**src/rtl/uart_rx_os_if.sv**
```systemverilog
// Receive-word handshake between uart_rx_os and the RX FIFO write side.
// The receiver is the master; the FIFO side supplies rx_ready.
interface uart_rx_os_if #(
    parameter int DATA_BITS = 8
);
    logic [DATA_BITS-1:0] rx_data;
    logic                 rx_valid;
    logic                 rx_ready;
    logic                 frame_err;
    logic                 parity_err;

    modport master (
        output rx_data, rx_valid, frame_err, parity_err,
        input  rx_ready
    );

    modport slave (
        input  rx_data, rx_valid, frame_err, parity_err,
        output rx_ready
    );
endinterface

```
**src/rtl/uart_rx_os.sv**
```systemverilog
// Oversampling UART receiver with 3-sample majority vote per bit.
// Optional parity bit when UART_RX_PARITY_EN is defined.
module uart_rx_os #(
    parameter int CLK_FREQ   = 50000000,
    parameter int BAUD       = 9600,
    parameter int OVERSAMPLE = 16,
    parameter int DATA_BITS  = 8,
    parameter int STOP_BITS  = 1,
    parameter int PARITY_ODD = 0
) (
    input  logic         clk,
    input  logic         reset,
    input  logic         rx,
    uart_rx_os_if.master rx_if,
    output logic         overrun,
    output logic         busy
);

    localparam int DIV_RAW = CLK_FREQ / (BAUD * OVERSAMPLE);
    localparam int DIV     = (DIV_RAW < 1) ? 1 : DIV_RAW;
    localparam int DW      = $clog2(DIV) + 1;
    localparam int OW      = $clog2(OVERSAMPLE);
    localparam int BW      = $clog2(DATA_BITS);
    localparam int M       = OVERSAMPLE / 2;

`ifdef UART_RX_PARITY_EN
    localparam logic PODD = (PARITY_ODD != 0);
    typedef enum logic [2:0] {IDLE, START, DATA, PARITY, STOP} state_t;
`else
    typedef enum logic [2:0] {IDLE, START, DATA, STOP} state_t;
`endif

    state_t state, nxt;

    logic                 sync1, sync2, prev;
    logic [DW-1:0]        div_cnt;
    logic [OW-1:0]        os_cnt;
    logic [BW-1:0]        bit_cnt;
    logic                 stop_cnt;
    logic [1:0]           smp;
    logic [DATA_BITS-1:0] shreg;
    logic                 ferr_acc;
    logic                 perr_bit;

    logic fall, tick, at_vote, at_end, vote;
    logic start_det, done;

    assign fall    = prev & ~sync2;
    assign tick    = (state != IDLE) && (div_cnt == DW'(DIV - 1));
    assign at_vote = tick && (os_cnt == OW'(M + 1));
    assign at_end  = tick && (os_cnt == OW'(OVERSAMPLE - 1));
    assign vote    = (smp[1] & smp[0]) | (smp[1] & sync2) | (smp[0] & sync2);
    assign busy    = (state != IDLE);

    always_ff @(posedge clk or posedge reset) begin
        if (reset) state <= IDLE;
        else       state <= nxt;
    end

    // Last stop vote returns to IDLE mid-bit so the next start edge is seen early.
    always_comb begin
        nxt       = state;
        start_det = 1'b0;
        done      = 1'b0;
        unique case (state)
            IDLE: begin
                if (fall) begin
                    nxt       = START;
                    start_det = 1'b1;
                end
            end
            START: begin
                if (at_vote && vote) nxt = IDLE;
                else if (at_end)     nxt = DATA;
            end
            DATA: begin
                if (at_end && bit_cnt == BW'(DATA_BITS - 1)) begin
`ifdef UART_RX_PARITY_EN
                    nxt = PARITY;
`else
                    nxt = STOP;
`endif
                end
            end
`ifdef UART_RX_PARITY_EN
            PARITY: begin
                if (at_end) nxt = STOP;
            end
`endif
            STOP: begin
                if (at_vote && stop_cnt == 1'(STOP_BITS - 1)) begin
                    nxt  = IDLE;
                    done = 1'b1;
                end
            end
            default: nxt = IDLE;
        endcase
    end

    always_ff @(posedge clk or posedge reset) begin
        if (reset) begin
            sync1    <= 1'b1;
            sync2    <= 1'b1;
            prev     <= 1'b1;
            div_cnt  <= '0;
            os_cnt   <= '0;
            bit_cnt  <= '0;
            stop_cnt <= 1'b0;
            smp      <= '0;
            shreg    <= '0;
            ferr_acc <= 1'b0;
            perr_bit <= 1'b0;
        end else begin
            sync1 <= rx;
            sync2 <= sync1;
            prev  <= sync2;
            if (start_det) begin
                div_cnt  <= '0;
                os_cnt   <= '0;
                bit_cnt  <= '0;
                stop_cnt <= 1'b0;
                ferr_acc <= 1'b0;
                perr_bit <= 1'b0;
            end else if (state != IDLE) begin
                div_cnt <= tick ? '0 : div_cnt + 1'b1;
                if (tick) os_cnt <= at_end ? '0 : os_cnt + 1'b1;
                if (tick && os_cnt == OW'(M - 1)) smp[1] <= sync2;
                if (tick && os_cnt == OW'(M))     smp[0] <= sync2;
                if (at_vote && state == DATA)
                    shreg <= {vote, shreg[DATA_BITS-1:1]};
`ifdef UART_RX_PARITY_EN
                if (at_vote && state == PARITY)
                    perr_bit <= vote ^ (^shreg) ^ PODD;
`endif
                if (at_vote && state == STOP && !vote) ferr_acc <= 1'b1;
                if (at_end && state == DATA) bit_cnt <= bit_cnt + 1'b1;
                if (at_end && state == STOP) stop_cnt <= stop_cnt + 1'b1;
            end
        end
    end

    // Output word register; a completion that finds it full and unaccepted is dropped.
    always_ff @(posedge clk or posedge reset) begin
        if (reset) begin
            rx_if.rx_data    <= '0;
            rx_if.rx_valid   <= 1'b0;
            rx_if.frame_err  <= 1'b0;
            rx_if.parity_err <= 1'b0;
            overrun          <= 1'b0;
        end else begin
            overrun <= 1'b0;
            if (done) begin
                if (rx_if.rx_valid && !rx_if.rx_ready) begin
                    overrun <= 1'b1;
                end else begin
                    rx_if.rx_data    <= shreg;
                    rx_if.frame_err  <= ferr_acc | ~vote;
                    rx_if.parity_err <= perr_bit;
                    rx_if.rx_valid   <= 1'b1;
                end
            end else if (rx_if.rx_valid && rx_if.rx_ready) begin
                rx_if.rx_valid <= 1'b0;
            end
        end
    end

endmodule

```
**src/flat_wrapper.sv**
```systemverilog
// flat-port wrapper written by rule: the top's interface ports become plain ports
module uart_rx_os_flat 
#(
    parameter int CLK_FREQ   = 50000000,
    parameter int BAUD       = 9600,
    parameter int OVERSAMPLE = 16,
    parameter int DATA_BITS  = 8,
    parameter int STOP_BITS  = 1,
    parameter int PARITY_ODD = 0
)
  (clk, reset, rx, overrun, busy, rx_if_rx_data, rx_if_rx_valid, rx_if_frame_err, rx_if_parity_err, rx_if_rx_ready);
  uart_rx_os_if #(.DATA_BITS(DATA_BITS)) rx_if_i ();
  input  logic clk;
  input  logic reset;
  input  logic rx;
  output logic overrun;
  output logic busy;
  output wire logic [$bits(rx_if_i.rx_data)-1:0] rx_if_rx_data;
  output wire logic [$bits(rx_if_i.rx_valid)-1:0] rx_if_rx_valid;
  output wire logic [$bits(rx_if_i.frame_err)-1:0] rx_if_frame_err;
  output wire logic [$bits(rx_if_i.parity_err)-1:0] rx_if_parity_err;
  input wire logic [$bits(rx_if_i.rx_ready)-1:0] rx_if_rx_ready;
  assign rx_if_rx_data = rx_if_i.rx_data;
  assign rx_if_rx_valid = rx_if_i.rx_valid;
  assign rx_if_frame_err = rx_if_i.frame_err;
  assign rx_if_parity_err = rx_if_i.parity_err;
  assign rx_if_i.rx_ready = rx_if_rx_ready;
  uart_rx_os #(.CLK_FREQ(CLK_FREQ), .BAUD(BAUD), .OVERSAMPLE(OVERSAMPLE), .DATA_BITS(DATA_BITS), .STOP_BITS(STOP_BITS), .PARITY_ODD(PARITY_ODD)) u_core (.clk(clk), .reset(reset), .rx(rx), .rx_if(rx_if_i), .overrun(overrun), .busy(busy));
endmodule
```
**config.mk**
```make
export PLATFORM = ihp-sg13g2
export DESIGN_NAME = uart_rx_os_flat
export DESIGN_NICKNAME = d
export VERILOG_FILES = /design/src/rtl/uart_rx_os_if.sv /design/src/rtl/uart_rx_os.sv /design/src/flat_wrapper.sv
export SDC_FILE = /design/constraint.sdc
export NUM_CORES = 1
export LEC_CHECK = 0
export ABC_AREA = 0
export BUFFER_PORTS_ARGS = -buffer_cell sg13g2_buf_1
export CAP_MARGIN = 15
export CORE_MARGIN = 20
export CORE_UTILIZATION = 40
export CTS_CLUSTER_SIZE = 6
export DETAILED_ROUTE_END_ITERATION = 10
export SETUP_SLACK_MARGIN = 0.05
export SYNTH_ARGS = -nofsm -noshare
export SYNTH_HDL_FRONTEND = slang
export SYNTH_SLANG_ARGS = --single-unit
export TNS_END_PERCENT = 5
```
**constraint.sdc**
```tcl
create_clock -name clk -period 4.3 [get_ports clk]
set_clock_uncertainty 0.2 [all_clocks]
set_input_delay 1.29 -clock clk [delete_from_list [all_inputs] [get_ports clk]]
set_output_delay 1.29 -clock clk [all_outputs]
set_load 0.005 [all_outputs]
```
==> results.json, run 1 <==
{
  "outcome": "completed",
  "gp_congestion": 0.497,
  "cts_tree": "done",
  "min_period_ns": 2.32,
  "cts_hold_buf": 0,
  "crit_type": "reg -> out",
  "clk_pin_slew_ns": 0.05,
  "final_cell_mix": "45 x dfrbpq_1, 25 x buf_1, 20 x mux2_1",
  "synth_nets": 200,
  "gr-usage-all-layers": 0.0432,
  "cts_max_level": 3,
  "cts.repair.resized": 0,
  "synth.avg_cell_area_um2": 19.5,
  "drv_cap": 0,
  "die_h_um": 138,
  "drt_wl_total_um": 5530,
  "drt_iter0_markers": 93,
  "setup_tns_ns": 0,
  "ys.flop_type": "dfrbpq_1",
  "postRouteAntennaNets": 0,
  "antenna_cells": 0,
  "cp_max_fo": 8,
  "nWellTaps": 0,
  "cts_buffer_depth": 2,
  "coreArea_mm2": 0.00921,
  "start_util": 0.415,
  "worstMarginPinSlew_ns": 0.654,
  "vias_per_cell": 6.53,
  "io_pins": 17,
  "place_area_mm2": 0.00394,
  "cp_num_buf_inv": 2,
  "cp_cell_sequence": "nor2_1 -> inv_1 -> buf_1",
  "num_rows": 25,
  "critPathLaunchType": "flip-flop",
  "p_leak_uw": 0.335,
  "syn_area_mm2": 0.00382,
  "critPathTopFamily": "flip-flops",
  "cts_sinks": 45,
  "worst_setup_path_end_kind": "output pin",
  "ys_ff_latch": 45,
  "grt-ovfl-total": 0,
  "drcViolationCount": 0,
  "grt_pass1_wl_um": 9260,
  "design_area_mm2": 0.00408,
  "max_stage_delay_ns": 0.24,
  "finalCritPeriodShare": 0.540,
  "postCtsSetupRepairBufs": 0,
  "grt_max_degree": 9,
  "regArea_mm2": 0.00220,
  "wl_per_cell_um": 24.4,
  "finalPower_uw": 850,
  "hold_violations": 0,
  "first_global_vias": 1552,
  "setup_viol": 0,
  "die_x_um": 138,
  "layout-drive-gt1-share": 0.0661,
  "dpl.hpwl_um": 4150,
  "drv_slew": 0,
  "io_buffers": 15,
  "drv_fanout": 0,
  "die_area_mm2": 0.0190,
  "via_count": 1482,
  "fin_hold_ws_ns": 0.00560,
  "crit_path_top_delay_cell": "dfrbpq_1",
  "wl_metal3_um": 2440,
  "antenna_found_initial": 0,
  "cp_data_required_time_ns": 2.81,
  "wl_metal4_um": 15,
  "cts_buffers": 9,
  "yosys_warnings": 1,
  "ctsRootBufferMaster": "buf_4",
  "rsz0062_at_grt": "false",
  "syn2layout_area_growth_pct": 6.99,
  "peakVddDrop_uv": 1200,
  "wl_metal2_um": 3070,
  "arrival_ns": 0.83,
  "yosysSeqAreaShare": 0.577,
  "hold_class": "reg -> reg",
  "power_density_mw_per_mm2": 208,
  "synth.distinct_cells": 31,
  "relSlewSlack": 0.739,
  "synthCells": 196,
  "finalNetCount": 230,
  "multiInputGateArea_mm2": 0.00148,
  "fmax_mhz": 431,
  "dr.pass1.iters": 4,
  "final_common_cell": "dfrbpq_1",
  "fill_cells": 546,
  "insertion_delay_ns": 0.23
}
## state kept, by name, summed over array words and instances, names as in the netlist
register                cells
u_core.prev                 1
u_core.stop_cnt             1
u_core.ferr_acc             1
u_core.smp                  2
u_core.state                2
u_core.os_cnt               4
u_core.shreg                8
u_core.sync2                1
u_core.div_cnt             10
u_core.rx_if.frame_err      1
u_core.sync1                1
u_core.bit_cnt              3
u_core.overrun              1
u_core.rx_if.rx_data        8
u_core.rx_if.rx_valid       1
## cell usage after synthesis (4+ instances only)
master,instances,share of area
mux2_1,20,0.095
o21ai_1,15,0.036
dfrbpq_1,45,0.58
nor4_2,4,0.023
nor2_1,14,0.027
nor2b_1,5,0.012
buf_1,4,0.0076
nand3_1,13,0.031
nand2_1,14,0.027
nand4_1,9,0.026
nand2b_1,5,0.012
inv_1,11,0.016
a21oi_1,11,0.026
## routing by layer
layer | GRT usage | vias up | part of all wire
Metal4 | 0 | 0 | 0.0027
Metal2 | 0.114 | 690 | 0.55
Metal1 | - | 786 | -
Metal3 | 0.0651 | 6 | 0.44
Metal5 | 0 | - | 0
## cell type report
cell class | instances | area share
Clock inverter | 3 | 0.00400
Clock buffer | 9 | 0.0320
Multi-Input combinational cell | 133 | 0.363
Sequential cell | 45 | 0.540
Tie cell | 1 | 0.00178
Inverter | 11 | 0.0147
Timing Repair Buffer | 25 | 0.0444
## cells by family after synthesis
kind of cell    share of synthesized area
simple gates                        0.203
mux                                0.0951
buf+inv                            0.0318
flops                               0.577
xor+xnor                           0.0152
other cells                       0.00190
compound gates                     0.0751
## report_power, final
part | switching [µW] | internal (µW)
logic | 31.5 | 20.7
clock network | 88.3 | 78.9
registers | 27.6 | 602
total | 147 | 702
## metrics by stage
| stage | cells | util | setup WS [ns] |
|---|---|---|---|
| after detailed placement | 215 | 0.428 | 1.77 |
| after CTS | 227 | 0.444 | 1.96 |
| after floorplan | 196 | - | 1.82 |
| after global routing | 227 | 0.444 | 1.89 |
| after global placement | 215 | 0.428 | 1.82 |
| final | 227 | 0.444 | 1.98 |
## path summary, 6_finish.rpt
| kind | slack [ns] | depth (start not counted) | to | from |
|---|---|---|---|---|
| setup / recovery | 1.98 | 3 | busy | u_core.state[0] |
| hold / removal | 0.006 | 0 | u_core.sync2 | u_core.sync1 |
| setup reg to reg | 2.38 | 6 | u_core.rx_if.rx_data[4] | u_core.state[0] |
| hold reg to reg | 0.006 | 0 | u_core.sync2 | u_core.sync1 |
| max in group asynchronous | 2.03 | 5 | u_core.os_cnt[3] | reset |
| min in group asynchronous | 1.17 | 2 | u_core.rx_if.rx_data[5] | reset |
Note: power is estimated with default switching activity, not from simulation.
==> inputs of run 2 (changes only) <==
- clock period: 4.3 -> 2.01 ns (I/O delays scaled with it)
==> results.json, run 2 (synthesis results as in run 1) <==
{
  "cts.repair.resized": 0,
  "peakVddDrop_uv": 2450,
  "reg_top3": "u_core.div_cnt: 10 flops, u_core.rx_if.rx_data: 8 flops, u_core.shreg: 8 flops",
  "antenna_found_initial": 0,
  "wl_metal2_um": 2970,
  "postRouteAntennaNets": 0,
  "crit_type": "reg -> reg",
  "cp_common_cell": "nor4_2",
  "die_h_um": 138,
  "gr-usage-all-layers": 0.0416,
  "dpl.hpwl_um": 4170,
  "final_cell_mix": "45 x dfrbpq_1, 25 x buf_1, 20 x mux2_1",
  "antenna_cells": 0,
  "power_density_mw_per_mm2": 441,
  "top_register": "u_core.div_cnt",
  "syn2layout_area_growth_pct": 8.13,
  "drv_cap": 0,
  "critPathTopFamily": "simple AND/OR/NAND/NOR gates",
  "min-delay-start": "u_core.sync2",
  "cts_max_level": 3,
  "wl_metal3_um": 2450,
  "io_buffers": 15,
  "p_leak_uw": 0.329,
  "grt_max_degree": 9,
  "hold_violations": 0,
  "min_period_ns": 1.75,
  "reg2reg_to": "u_core.rx_if.rx_data[1]",
  "cp_data_required_time_ns": 1.92,
  "nWellTaps": 0,
  "relSlewSlack": 0.876,
  "wl_per_cell_um": 23.6,
  "vias_per_cell": 6.24,
  "max_stage_delay_ns": 0.25,
  "start_util": 0.415,
  "outcome": "completed",
  "wl_metal4_um": 30,
  "gp_congestion": 0.497,
  "r2r_start": "u_core.state[0]",
  "grt-ovfl-total": 0,
  "pre_cts_ws_ns": 0.155,
  "clk_pin_slew_ns": 0.05,
  "multiInputGateArea_mm2": 0.00148,
  "finalCritPeriodShare": 0.872,
  "drt_iter0_markers": 58,
  "ctsRootBufferMaster": "buf_4",
  "setup_tns_ns": 0,
  "first_global_vias": 1513,
  "setup_ws_ns": 0.257,
  "arrival_ns": 1.66,
  "final_common_cell": "dfrbpq_1",
  "cp_cell_sequence": "nor2_1 -> nor4_2 -> nand4_1 -> buf_2 -> nor4_2 -> buf_1 -> mux2_1",
  "finalPower_uw": 1820,
  "via_count": 1442,
  "layout-drive-gt1-share": 0.0779,
  "drt_wl_total_um": 5450,
  "coreArea_mm2": 0.00921,
  "hold_class": "reg -> reg",
  "cp_num_buf_inv": 2,
  "num_rows": 25,
  "fill_cells": 569,
  "cts_tree": "done",
  "grt_pass1_wl_um": 8930,
  "die_area_mm2": 0.0190,
  "finalNetCount": 234,
  "largest_register_ffs": 10,
  "insertion_delay_ns": 0.23,
  "cp_max_fo": 8,
  "critPathLaunchType": "flip-flop",
  "worst_setup_path_end_kind": "flip-flop",
  "crit_path_top_delay_cell": "dfrbpq_1",
  "worstMarginPinSlew_ns": 0.310,
  "drv_slew": 0,
  "hold_depth": 0,
  "die_x_um": 138,
  "holdPathEnd": "u_core.prev",
  "drcViolationCount": 0,
  "io_pins": 17,
  "rsz0062_at_grt": "false",
  "cts_sinks": 45,
  "worstRegToRegCells": 7,
  "cts_buffers": 9,
  "fmax_mhz": 571,
  "regArea_mm2": 0.00220,
  "rrSetupSlack_ns": 0.26,
  "fin_util": 0.448,
  "setup_viol": 0,
  "top_layer_used": "Metal4",
  "drv_fanout": 0,
  "dr.pass1.iters": 4,
  "cts_buffer_depth": 2
}
-- run 2: changes by cell type in the layout (fill, tap and decap cells not counted) --
cell / delta
buf_2: +3
dlygate4sd3_1: +1
-- run 2: worst max path at each step --
stage	start	to	slack, ns	cells past startpoint
6_report	u_core.state[0]	u_core.rx_if.rx_data[1]	0.26	7
5_1_grt	u_core.state[0]	u_core.rx_if.rx_data[2]	0.12	7
4_1_cts	u_core.state[0]	u_core.rx_if.rx_data[3]	0.15	6
3_5_place_dp	u_core.state[0]	u_core.rx_if.rx_data[4]	0.15	6
3_3_place_gp	u_core.state[0]	u_core.rx_if.rx_data[1]	0.22	6
2_1_floorplan	reset	u_core.bit_cnt[0]	0.21	1
-- run 2: final cells by class --
cell class	instances	area share
multi-input combinational	133	0.360
sequential	45	0.534
clock inverter	3	0.00396
timing repair buffer	29	0.0545
clock buffer	9	0.0316
tie	1	0.00176
inverter	11	0.0145
-- run 2: power by group --
group / internal (µW) / switching [µW]
Clock: 169 / 192
Sequential: 1290 / 58.4
Combinational: 45.8 / 67.6
Total: 1500 / 318
-- run 2: metrics by stage --
stage	area, µm²	std cells	hold slack, ns
after floorplan	3820	196	-0.0164
after global placement	3950	216	-0.0127
after detailed placement	3950	216	-0.0120
after CTS	4110	229	0.0456
after global routing	4130	231	0.0654
final	4130	231	0.0455
-- run 2: repair_timing --
item / in CTS / in global routing
endpoints found under the setup margin: 0 / 8
hold endpoints to repair: 1 / 0
hold buffers: 1 / 0
setup buffers: 0 / 2
-- run 2: worst register-to-register path: stages (launching register included) --
cell      delay, ns
dfrbpq_1       0.25
nor2_1         0.11
nor4_2         0.25
nand4_1        0.14
buf_2          0.12
nor4_2         0.12
buf_1          0.24
mux2_1         0.21
-- run 2: per-layer routing --
| metal | up-vias | global-route usage |
|---|---|---|
| Metal3 | 8 | 0.0682 |
| Metal4 | 0 | 0 |
| Metal1 | 791 | - |
| Metal5 | - | 0 |
| Metal2 | 643 | 0.102 |
